<file path="src/rtl/seg_scan_if.sv">
// seg_scan_if: pattern load strobe and scanned display outputs of seg_scan_4digit
interface seg_scan_if;
    logic        load;
    logic [31:0] seg_in;
    logic [7:0]  seg;
    logic [3:0]  dig;
    logic        pend;
    logic        frame;
    modport master (output load, seg_in, input seg, dig, pend, frame);
    modport slave  (input load, seg_in, output seg, dig, pend, frame);
endinterface

</file>
<file path="src/rtl/seg_scan_4digit.sv">
// seg_scan_4digit: four-digit multiplexed 7-segment scanner with dead time and frame-synchronous double buffering; SEG_SCAN_LZB_EN enables leading-zero blanking
module seg_scan_4digit #(
    parameter int DIV   = 1000,
    parameter int BLANK = 16
) (
    input  logic        clk,
    input  logic        rst,
    seg_scan_if.slave   bus
);
    localparam int CW = (DIV > 1) ? $clog2(DIV) : 1;
    localparam logic [7:0] ZERO = 8'b11111100;

    logic [CW-1:0] cnt_q, cnt_d;
    logic [1:0]    idx_q, idx_d;
    logic [31:0]   disp_q, disp_d, nxt_q, nxt_d;
    logic          pend_q, pend_d, frame_q, frame_d;
    logic [7:0]    seg_q, seg_d;
    logic [3:0]    dig_q, dig_d;
    logic [3:0]    lzb;
    logic          slot_end, boundary, active;

`ifdef SEG_SCAN_LZB_EN
    logic [3:0] z;
    assign z   = {disp_q[31:24] == ZERO, disp_q[23:16] == ZERO, disp_q[15:8] == ZERO, disp_q[7:0] == ZERO};
    assign lzb = {z[3], &z[3:2], &z[3:1], 1'b0};
`else
    assign lzb = 4'b0000;
`endif

    // scan sequencing, output selection and frame-boundary commit of pending patterns
    always_comb begin
        slot_end = cnt_q == CW'(DIV - 1);
        boundary = slot_end && idx_q == 2'd3;
        active   = int'(cnt_q) >= BLANK;
        cnt_d    = slot_end ? '0 : cnt_q + 1'b1;
        idx_d    = slot_end ? idx_q + 2'd1 : idx_q;
        dig_d    = active ? 4'b0001 << idx_q : 4'b0000;
        seg_d    = (active && !lzb[idx_q]) ? disp_q[8*idx_q +: 8] : 8'h00;
        frame_d  = boundary;
        disp_d   = boundary ? (bus.load ? bus.seg_in : (pend_q ? nxt_q : disp_q)) : disp_q;
        nxt_d    = (bus.load && !boundary) ? bus.seg_in : nxt_q;
        pend_d   = boundary ? 1'b0 : (bus.load | pend_q);
    end

    // state and registered outputs, cleared asynchronously by active-low rst
    always_ff @(posedge clk or negedge rst) begin
        if (!rst) begin
            cnt_q   <= '0;
            idx_q   <= '0;
            disp_q  <= '0;
            nxt_q   <= '0;
            pend_q  <= 1'b0;
            frame_q <= 1'b0;
            seg_q   <= '0;
            dig_q   <= '0;
        end else begin
            cnt_q   <= cnt_d;
            idx_q   <= idx_d;
            disp_q  <= disp_d;
            nxt_q   <= nxt_d;
            pend_q  <= pend_d;
            frame_q <= frame_d;
            seg_q   <= seg_d;
            dig_q   <= dig_d;
        end
    end

    assign bus.seg   = seg_q;
    assign bus.dig   = dig_q;
    assign bus.pend  = pend_q;
    assign bus.frame = frame_q;
endmodule

</file>
<file path="src/flat_wrapper.sv">
// flat-port wrapper written by rule: the top's interface ports become plain ports
module seg_scan_4digit_flat 
#(
    parameter int DIV   = 1000,
    parameter int BLANK = 16
)
  (clk, rst, bus_load, bus_seg_in, bus_seg, bus_dig, bus_pend, bus_frame);
  seg_scan_if bus_i ();
  input  logic clk;
  input  logic rst;
  input wire logic [$bits(bus_i.load)-1:0] bus_load;
  input wire logic [$bits(bus_i.seg_in)-1:0] bus_seg_in;
  output wire logic [$bits(bus_i.seg)-1:0] bus_seg;
  output wire logic [$bits(bus_i.dig)-1:0] bus_dig;
  output wire logic [$bits(bus_i.pend)-1:0] bus_pend;
  output wire logic [$bits(bus_i.frame)-1:0] bus_frame;
  assign bus_i.load = bus_load;
  assign bus_i.seg_in = bus_seg_in;
  assign bus_seg = bus_i.seg;
  assign bus_dig = bus_i.dig;
  assign bus_pend = bus_i.pend;
  assign bus_frame = bus_i.frame;
  seg_scan_4digit #(.DIV(DIV), .BLANK(BLANK)) u_core (.clk(clk), .rst(rst), .bus(bus_i));
endmodule
</file>
<file path="config.mk">
export PLATFORM = asap7
export DESIGN_NAME = seg_scan_4digit_flat
export DESIGN_NICKNAME = d
export VERILOG_FILES = /design/src/rtl/seg_scan_if.sv /design/src/rtl/seg_scan_4digit.sv /design/src/flat_wrapper.sv
export SDC_FILE = /design/constraint.sdc
export NUM_CORES = 1
export LEC_CHECK = 0
export BUFFER_PORTS_ARGS = -buffer_cell BUFx2_ASAP7_75t_R
export CAP_MARGIN = 25
export CORE_MARGIN = 1.2
export CORE_UTILIZATION = 37
export CORNER = TC
export DETAILED_ROUTE_END_ITERATION = 16
export GPL_TIMING_DRIVEN = 0
export HOLD_SLACK_MARGIN = 5.0
export SLEW_MARGIN = 10
export SYNTH_ARGS = -nofsm -noshare
export SYNTH_HDL_FRONTEND = slang
export SYNTH_SLANG_ARGS = --single-unit
</file>
<file path="constraint.sdc">
# times in ps, capacitances in fF
create_clock -name clk -period 410 [get_ports clk]
set_input_delay 61.5 -clock clk [delete_from_list [all_inputs] [get_ports clk]]
set_output_delay 61.5 -clock clk [all_outputs]
set_load 5 [all_outputs]
</file>
==> metrics.log, run 1 <==
[metrics] post-route minimum period: 324.8 ps
[metrics] worst slew margin relative to its limit: 0.7589
[metrics] kind of cell with the highest combined delay on the critical path: simple AND/OR/NAND/NOR gates
[metrics] startpoint of the worst register-to-register path: u_core.cnt_q[5]$_DFF_PN0_
[metrics] unrepaired setup endpoints after global routing: no
[metrics] clock transition at the registers of the reported paths: 25 ps
[metrics] via count of the first global-routing pass: 3880
[metrics] number of hold-slack violations in the final timing report: 0
[metrics] Vias/cell: 6.533
[metrics] share of layout cells above drive strength 1: 0.2973
[metrics] vias post-DR: 4318
[metrics] number of unique standard cell types used by synthesis: 26
[metrics] estimated wirelength of the detail-placed design: 958.4 um
[metrics] max capacitance violation total: 0
[metrics] M3 wirelength from detailed routing: 590 um
[metrics] timing endpoint of the critical path: u_core.disp_q[30]$_DFFE_PN0P_
[metrics] CTS tree: built
[metrics] clock latency at the later pin of the worst-skew pair: 65 ps
[metrics] number of gates given a new drive strength after cts: 0
[metrics] effective utilization at floorplan: 0.3819
[metrics] Final Worst Setup Slack: 85.23 ps
[metrics] count of hold-fix buffers inserted at cts: 3
[metrics] layout overhead on the synthesized area: 20.13%
[metrics] critical path capture point type: register
[metrics] Detailed Route Iter0 Violations: 119
[metrics] Required @ worst endpoint: 457 ps
[metrics] power after layout: 0.0004383 W
[metrics] per-cell routed wire length: 1.905 um
[metrics] yosys synthesis warning count: 1
[metrics] total number of H-tree levels: 3
[metrics] die span in x: 15.70 um
[metrics] number of detailed-routing iterations run before antenna repair: 2
[metrics] Site Rows: 48
[metrics] worst setup path startpoint: u_core.cnt_q[5]$_DFF_PN0_
[metrics] remaining global-route overflow: 0
[metrics] number of cells produced by synthesis: 408
[metrics] Top-Level Pins: 49
[metrics] setup TNS after final layout: 0 ps
[metrics] antenna-violating nets left: 0
[metrics] hold crit path type: input pin to register
[metrics] post-synthesis cell area: 65.48 sq um
[metrics] achievable frequency: 3.079 GHz
[metrics] Post-Place Worst Slack: 89.17 ps
[metrics] launch point of the worst hold path: bus_seg_in[4]
[metrics] Die Y-Extent: 15.70 um
[metrics] CTS Buf Count: 9
[metrics] maximum buffer depth of the clock tree: 2
[metrics] largest net degree at the start of global routing: 42
[metrics] R2R Setup Slk: 85 ps
[metrics] Worst VDD drop: 1.612 mV
[metrics] status: complete, no violations
[metrics] final-report setup violation count: 0
[metrics] sequential area share after synthesis: 0.5210
[metrics] Routed M4 length: 89 um
[metrics] leakage power: 61.01 nW
[metrics] R2R Path End: u_core.disp_q[30]$_DFFE_PN0P_
[metrics] area of the die: 246.6 sq um
[metrics] highest metal layer used by the detailed router: M5
[metrics] average cell area after synthesis: 0.1605 sq um
[metrics] sum of routed wire length over all layers: 1.259 mm
[metrics] startpoint types: register
[metrics] global-route wire length before repair: 1.995 mm
[metrics] # Post-CTS Setup Buffers: 0
[metrics] number of buffers and inverters on the critical path: 2
[metrics] arrival time at the worst endpoint: 371 ps
[metrics] post-route M2 wirelength: 536 um
[metrics] critical path cell sequence: OR3x1 > OR5x1 > OR4x1 > BUFx6f > BUFx12f > AOI21x1
[metrics] core area: 171.5 sq um
[metrics] highest fanout seen on the critical path: 10
[metrics] actual slew at the worst max-slew pin: 77.15 ps
[metrics] Setup CP Type: register to register
[metrics] Max Clock Skew: 4.104 ps
[metrics] most used cells in the layout excluding fill and tap cells: DFFASRHQNx1_ASAP7_75t_R (90), TIEHIx1_ASAP7_75t_R (90), BUFx2_ASAP7_75t_R (72), NAND2x1_ASAP7_75t_R (54), OA21x2_ASAP7_75t_R (42)
[metrics] DR DRC count: 0
[metrics] worst reg-to-reg path cell count: 6
[metrics] count of fill cells added during filler insertion: 881
[metrics] Max stage delay cell, worst path: DFFASRHQNx1_ASAP7_75t_R
[metrics] pwr/cell area: 5573 nW/um^2
[metrics] maximum cell stage delay along the critical path: 86 ps
[metrics] number of flip-flops and latches in the synthesized netlist: 90
[metrics] stages on the worst setup path: 6
[metrics] non-filler cells in the finished layout: 661
[metrics] GRT Util Overall: 0.06371
[metrics] max-slew violation total from the final report: 0
[metrics] Clock Sinks: 90
[metrics] antenna diode count: 0
[metrics] placer congestion estimate: 0.5464
[metrics] net count of the finished layout: 596
[metrics] final period utilization: 0.7921
[metrics] clk root buf: BUFx4_ASAP7_75t_R
[metrics] input/output buffers: 48
[metrics] post-placement cell count: 643
through the flow:
stage | utilization | cell area [sq um] | hold slack [ps]
after floorplan | - | 69.37 | 40.34
after global placement | 0.4413 | 75.67 | 56.14
after detailed placement | 0.4465 | 76.56 | 56.40
after CTS | 0.4588 | 78.66 | 14.42
after global routing | 0.4588 | 78.66 | 12.51
final | 0.4588 | 78.66 | 17.01
how the worst min path moves through the flow:
stage,to,cells after the start
after floorplan,u_core.bus.dig[0]$_DFF_PN0_,0
after global placement,u_core.nxt_q[25]$_DFFE_PN0P_,1
after detailed placement,u_core.nxt_q[8]$_DFFE_PN0P_,1
after CTS,u_core.nxt_q[0]$_DFFE_PN0P_,3
after global routing,u_core.nxt_q[4]$_DFFE_PN0P_,3
final,u_core.nxt_q[4]$_DFFE_PN0P_,3
cells by family (layout without fill, tap and decap cells):
| kind of cell | after synthesis | in the layout | synth area share |
|---|---|---|---|
| other cells | 1 | 90 | 0.0006680 |
| compound gates | 127 | 127 | 0.2322 |
| xor+xnor | 5 | 5 | 0.01225 |
| flops | 90 | 90 | 0.5210 |
| buf+inv | 69 | 137 | 0.07393 |
| simple gates | 116 | 116 | 0.1599 |
synthesized netlist by cell type (all sizes together):
cell | count | area share
OA31 | 1 | 0.0033
OA211 | 17 | 0.030
AND2 | 2 | 0.0027
INV | 38 | 0.025
AND3 | 39 | 0.052
NAND2 | 54 | 0.072
OR5 | 3 | 0.0053
DFFASRHQN | 90 | 0.52
XNOR2 | 4 | 0.0098
OAI22 | 32 | 0.071
BUF | 31 | 0.049
XOR2 | 1 | 0.0024
OR3 | 4 | 0.0053
TIEHI | 1 | 0.00067
OA21 | 42 | 0.065
NOR3 | 2 | 0.0049
AND5 | 1 | 0.0018
AO21 | 1 | 0.0013
OR4 | 4 | 0.0062
OAI21 | 1 | 0.0018
NOR2 | 5 | 0.0067
OR2 | 2 | 0.0027
AOI21 | 33 | 0.059
power by group:
| group | total (W) | internal (W) | switching, W |
|---|---|---|---|
| Clock | 0.000167 | 0.0000850 | 0.0000820 |
| Combinational | 0.0000533 | 0.0000238 | 0.0000295 |
| Sequential | 0.000218 | 0.000212 | 0.00000615 |
final cells by class:
class,instances,area [sq um],area share
Tie cell,90,3.937,0.05005
Buffer,31,3.178,0.04041
Multi-Input combinational cell,248,26.48,0.3366
Tap cell,96,2.799,0.03559
Clock buffer,15,1.881,0.02391
Inverter,38,1.662,0.02113
Timing Repair Buffer,53,4.607,0.05857
Sequential cell,90,34.12,0.4337
worst min-delay path: stages:
cell	delay (ps)
BUFx2_ASAP7_75t_R	16
NAND2x1_ASAP7_75t_R	12
OAI22x1_ASAP7_75t_R	9
registers in the layout, indices dropped and copies added, names as in the netlist:
register	count
u_core.disp_q	32
u_core.nxt_q	32
u_core.cnt_q	10
u_core.bus.seg	8
u_core.bus.dig	4
u_core.idx_q	2
u_core.bus.frame	1
u_core.bus.pend	1
layer usage:
layer | up-vias | GRT usage
M2 | 2472 | 0.1548
M1 | 1614 | -
M5 | 0 | 0.02461
M3 | 198 | 0.1179
M6 | 0 | 0
M4 | 34 | 0.01565
M7 | - | 0
No activity file was read; power rests on OpenSTA's default activity.
==> run 2, diff against run 1 <==
Clock period 410 ps to 340 ps, I/O delays scaled along.
==> metrics.log, run 2 (synthesis gave the netlist of run 1 again) <==
[metrics] status: complete, no violations
[metrics] per-cell routed wire length: 1.841 um
[metrics] actual slew at the worst max-slew pin: 77.35 ps
[metrics] max-slew violation total from the final report: 0
[metrics] core area: 171.5 sq um
[metrics] number of hold-slack violations in the final timing report: 0
[metrics] final period utilization: 0.9559
[metrics] Vias/cell: 6.426
[metrics] worst reg-to-reg path cell count: 6
[metrics] total number of H-tree levels: 3
[metrics] Final Worst Setup Slack: 15.00 ps
[metrics] most used cells in the layout excluding fill and tap cells: BUFx2_ASAP7_75t_R (98), DFFASRHQNx1_ASAP7_75t_R (90), TIEHIx1_ASAP7_75t_R (90), NAND2x1_ASAP7_75t_R (54), OA21x2_ASAP7_75t_R (42)
[metrics] vias post-DR: 4415
[metrics] DR DRC count: 0
[metrics] hold crit path type: input pin to register
[metrics] startpoint of the worst register-to-register path: u_core.cnt_q[5]$_DFF_PN0_
[metrics] biggest registers after layout: u_core.disp_q: 32 flops, u_core.nxt_q: 32 flops, u_core.cnt_q: 10 flops
[metrics] Final Hold Slack: 9.491 ps
[metrics] clk root buf: BUFx4_ASAP7_75t_R
[metrics] post-route minimum period: 325.0 ps
[metrics] pwr/cell area: 6622 nW/um^2
[metrics] achievable frequency: 3.077 GHz
[metrics] die span in x: 15.70 um
[metrics] antenna-violating nets left: 0
[metrics] Die Y-Extent: 15.70 um
[metrics] largest net degree at the start of global routing: 42
[metrics] maximum buffer depth of the clock tree: 2
[metrics] area of the die: 246.6 sq um
[metrics] estimated wirelength of the detail-placed design: 958.4 um
[metrics] unrepaired setup endpoints after global routing: no
[metrics] Required @ worst endpoint: 386 ps
[metrics] highest fanout seen on the critical path: 10
[metrics] share of layout cells above drive strength 1: 0.3283
[metrics] input/output buffers: 48
[metrics] leakage power: 62.79 nW
[metrics] Site Rows: 48
[metrics] antenna diode count: 0
[metrics] startpoint types: register
[metrics] GRT Util Overall: 0.06371
[metrics] critical path capture point type: register
[metrics] setup TNS after final layout: 0 ps
[metrics] launch point of the worst hold path: bus_seg_in[7]
[metrics] placer congestion estimate: 0.5464
[metrics] Max Clock Skew: 4.256 ps
[metrics] remaining global-route overflow: 0
[metrics] CTS tree: built
[metrics] layout overhead on the synthesized area: 23.02%
[metrics] clock transition at the registers of the reported paths: 25 ps
[metrics] most common cell after layout, fill and taps aside: BUFx2_ASAP7_75t_R
[metrics] Worst VDD drop: 1.936 mV
[metrics] Clock Sinks: 90
[metrics] sum of routed wire length over all layers: 1.265 mm
[metrics] arrival time at the worst endpoint: 371 ps
[metrics] net count of the finished layout: 622
[metrics] via count of the first global-routing pass: 3915
[metrics] global-route wire length before repair: 1.996 mm
[metrics] number of detailed-routing iterations run before antenna repair: 2
[metrics] clock latency at the later pin of the worst-skew pair: 65 ps
[metrics] core utilization of the finished layout: 0.4698
[metrics] final-report setup violation count: 0
[metrics] worst slew margin relative to its limit: 0.7583
[metrics] Top-Level Pins: 49
[metrics] max capacitance violation total: 0
[metrics] CTS Buf Count: 9
[metrics] Detailed Route Iter0 Violations: 80
[metrics] worst hold path stage count: 3
[metrics] worst setup path startpoint: u_core.cnt_q[5]$_DFF_PN0_
[metrics] Setup CP Type: register to register
[metrics] Post-Place Worst Slack: 19.17 ps
[metrics] effective utilization at floorplan: 0.3819
run 2: cell types whose count changed in the layout (fill, tap and decap cells not counted):
cell               change
BUFx2_ASAP7_75t_R     +26
run 2: final timing paths:
kind | endpoint | slack [ps]
max | u_core.disp_q[18]$_DFFE_PN0P_ | 15
min reg2reg | u_core.nxt_q[11]$_DFFE_PN0P_ | 55
min | u_core.nxt_q[7]$_DFFE_PN0P_ | 9
min in group asynchronous | u_core.cnt_q[8]$_DFF_PN0_ | 19
max reg2reg | u_core.disp_q[18]$_DFFE_PN0P_ | 15
max in group asynchronous | u_core.nxt_q[25]$_DFFE_PN0P_ | 287
run 2: metrics by stage:
stage | cells | cell area (sq um) | power [W]
floorplan | 497 | 69.37 | 0.0003123
global placement | 641 | 75.67 | 0.0003310
detailed placement | 643 | 76.56 | 0.0003344
CTS | 668 | 79.17 | 0.0005338
global route | 687 | 80.55 | 0.0005503
finish | 687 | 80.55 | 0.0005334
run 2: power breakdown:
group | leakage, nW | internal [W] | switching, W
clock | 2.44 | 0.000102 | 0.0000987
combinational | 43.6 | 0.0000324 | 0.0000369
sequential | 16.8 | 0.000255 | 0.00000742
run 2: final cells by class:
class | instances | area [sq um]
buffer | 31 | 3.178
clock buffer | 15 | 1.881
fill | 878 | 90.91
inverter | 38 | 1.662
multi-input combinational | 248 | 26.48
sequential | 90 | 34.12
tap | 96 | 2.799
tie | 90 | 3.937
timing repair buffer | 79 | 6.503
run 2: critical path, stage by stage, from the launching register on:
cell,delay [ps]
DFFASRHQNx1_ASAP7_75t_R,86
OR3x1_ASAP7_75t_R,47
OR5x1_ASAP7_75t_R,64
OR4x1_ASAP7_75t_R,45
BUFx6f_ASAP7_75t_R,25
BUFx12f_ASAP7_75t_R,22
AOI21x1_ASAP7_75t_R,12
run 2: timing repair:
action / CTS / global route
endpoints found under the setup margin: 0 / 0
hold buffers: 10 / 19
setup buffers: 0 / 0
resized for setup: 0 / 0
endpoints found under the hold margin: 17 / 19
run 2: routing by layer:
layer  part of all wire  wire [um]  vias up  GRT usage
M4                0.075         95       34    0.01581
M3                 0.47        595      203     0.1177
M2                 0.42        533     2512     0.1548
M6                    0          0        0          0
M5                0.032         41        0    0.02461
M7                    0          0        -          0
M1                    -          -     1666          -
==> run 3, diff against run 2 <==
Settings changed: CORE_ASPECT_RATIO from default to 1.1, CORE_MARGIN 1.2 to default.
==> metrics.log, run 3 (synthesis gave the netlist of run 1 again) <==
[metrics] status: complete, no violations
[metrics] final-report setup violation count: 0
[metrics] M3 track demand over resource in global routing: 0.1314
[metrics] core utilization of the finished layout: 0.4636
[metrics] max capacitance violation total: 0
[metrics] fraction of M4 tracks used by global routing: 0.01523
[metrics] via count of the first global-routing pass: 3936
[metrics] hold crit path type: input pin to async pin
[metrics] worst setup path startpoint: u_core.cnt_q[5]$_DFF_PN0_
[metrics] vias post-DR: 4368
[metrics] count of fill cells added during filler insertion: 875
[metrics] # Post-CTS Setup Buffers: 0
[metrics] per-cell routed wire length: 1.808 um
[metrics] biggest registers after layout: u_core.disp_q: 32 flops, u_core.nxt_q: 32 flops, u_core.cnt_q: 10 flops
[metrics] sum of routed wire length over all layers: 1.260 mm
[metrics] pwr/cell area: 6447 nW/um^2
[metrics] core area: 174.0 sq um
[metrics] largest net degree at the start of global routing: 42
[metrics] clock latency at the later pin of the worst-skew pair: 66 ps
[metrics] critical path capture point type: register
[metrics] clk root buf: BUFx4_ASAP7_75t_R
[metrics] max-slew violation total from the final report: 0
[metrics] Worst VDD drop: 1.992 mV
[metrics] Die Y-Extent: 15.95 um
[metrics] post-route minimum period: 322.6 ps
[metrics] post-route M2 wirelength: 534 um
[metrics] Post-Place Worst Slack: 20.94 ps
[metrics] remaining global-route overflow: 0
[metrics] DR DRC count: 0
[metrics] antenna diode count: 0
[metrics] clock share of power: 0.362
[metrics] most used cells in the layout excluding fill and tap cells: BUFx2_ASAP7_75t_R (101), DFFASRHQNx1_ASAP7_75t_R (90), TIEHIx1_ASAP7_75t_R (90), NAND2x1_ASAP7_75t_R (54), OA21x2_ASAP7_75t_R (42)
[metrics] most used routing layer: M2
[metrics] maximum buffer depth of the clock tree: 2
[metrics] achievable frequency: 3.100 GHz
[metrics] total number of H-tree levels: 3
[metrics] placer congestion estimate: 0.5422
[metrics] actual slew at the worst max-slew pin: 77.58 ps
[metrics] GRT Util Overall: 0.06811
[metrics] proportion of power drawn by flip-flops and latches: 0.505
[metrics] clock transition at the registers of the reported paths: 25 ps
[metrics] leakage power: 62.45 nW
[metrics] Routed M4 length: 72 um
[metrics] Setup CP Type: register to register
[metrics] setup TNS after final layout: 0 ps
[metrics] Max Clock Skew: 4.679 ps
[metrics] estimated wirelength of the detail-placed design: 957.6 um
[metrics] Final Worst Setup Slack: 17.40 ps
[metrics] switching power: 0.0001501 W
[metrics] Comb pwr share: 0.133
[metrics] unrepaired setup endpoints after global routing: no
[metrics] CTS Buf Count: 9
[metrics] effective utilization at floorplan: 0.3763
[metrics] final period utilization: 0.9488
[metrics] global-route wire length before repair: 2.004 mm
[metrics] startpoint of the worst register-to-register path: u_core.cnt_q[5]$_DFF_PN0_
[metrics] count of hold-fix buffers inserted at cts: 21
[metrics] number of gates given a new drive strength after cts: 0
[metrics] Detailed Route Iter0 Violations: 92
[metrics] antenna-violating nets left: 0
[metrics] Vias/cell: 6.267
[metrics] die span in x: 14.68 um
[metrics] Site Rows: 51
[metrics] Required @ worst endpoint: 387 ps
[metrics] startpoint types: register
[metrics] CTS tree: built
[metrics] cell internal pwr: 0.0003700 W
[metrics] M3 wirelength from detailed routing: 608 um
[metrics] net count of the finished layout: 625
[metrics] most common cell after layout, fill and taps aside: BUFx2_ASAP7_75t_R
[metrics] arrival time at the worst endpoint: 370 ps
[metrics] area of the die: 234.2 sq um
[metrics] Top-Level Pins: 49
[metrics] input/output buffers: 48
[metrics] global routing M2 resource utilization: 0.1621
[metrics] proportion of total power due to net switching: 0.2885
[metrics] share of layout cells above drive strength 1: 0.3328
[metrics] worst slew margin relative to its limit: 0.7576
[metrics] Clock Sinks: 90
[metrics] number of hold-slack violations in the final timing report: 0
[metrics] layout overhead on the synthesized area: 23.20%
[metrics] number of detailed-routing iterations run before antenna repair: 3
[metrics] highest fanout seen on the critical path: 10
## run 3: path summary, 6_finish.rpt
check	to	slack (ps)	cells after the start
min in group clk	u_core.nxt_q[8]$_DFFE_PN0P_	10	3
max reg2reg	u_core.disp_q[17]$_DFFE_PN0P_	17	6
max	u_core.disp_q[17]$_DFFE_PN0P_	17	6
min	u_core.cnt_q[5]$_DFF_PN0_	9	3
max in group asynchronous	u_core.nxt_q[27]$_DFFE_PN0P_	262	4
min reg2reg	u_core.nxt_q[29]$_DFFE_PN0P_	55	1
## run 3: cell type report
type | count | area, sq um | share of cell area
Sequential cell | 90 | 34.12 | 0.4229
Multi-Input combinational cell | 248 | 26.48 | 0.3282
Timing Repair Buffer | 82 | 6.605 | 0.08187
Tie cell | 90 | 3.937 | 0.04880
Buffer | 31 | 3.178 | 0.03940
Tap cell | 102 | 2.974 | 0.03687
Inverter | 38 | 1.662 | 0.02060
Clock buffer | 13 | 1.473 | 0.01825
Clock inverter | 3 | 0.2479 | 0.003072
## run 3: layer usage
metal / vias up / part of all wire
M7: - / 0
M4: 37 / 0.057
M6: 0 / 0
M3: 155 / 0.48
M1: 1673 / -
M5: 0 / 0.035
M2: 2503 / 0.42
## run 3: power by group through the flow
stage          Combinational (W)  Clock [W]  Sequential (W)
2_1_floorplan          0.0000422          0        0.000270
3_3_place_gp           0.0000597          0        0.000271
3_5_place_dp           0.0000631          0        0.000271
4_1_cts                0.0000674   0.000191        0.000263
5_1_grt                0.0000735   0.000201        0.000263
6_report               0.0000693   0.000188        0.000263
## run 3: worst max-delay path, stage by stage (launching register included)
cell                     delay, ps
DFFASRHQNx1_ASAP7_75t_R         85
OR3x1_ASAP7_75t_R               48
OR5x1_ASAP7_75t_R               63
OR4x1_ASAP7_75t_R               44
BUFx6f_ASAP7_75t_R              25
BUFx12f_ASAP7_75t_R             21
AOI21x1_ASAP7_75t_R             13
## run 3: metrics by stage
stage	cell area (sq um)	total power [W]	std cells	hold slack, ps
after floorplan	69.37	0.0003123	497	29.84
after global placement	75.85	0.0003310	647	56.08
after detailed placement	76.62	0.0003339	649	56.55
after CTS	79.87	0.0005212	686	5.146
after global routing	80.67	0.0005374	697	5.412
final	80.67	0.0005201	697	9.120
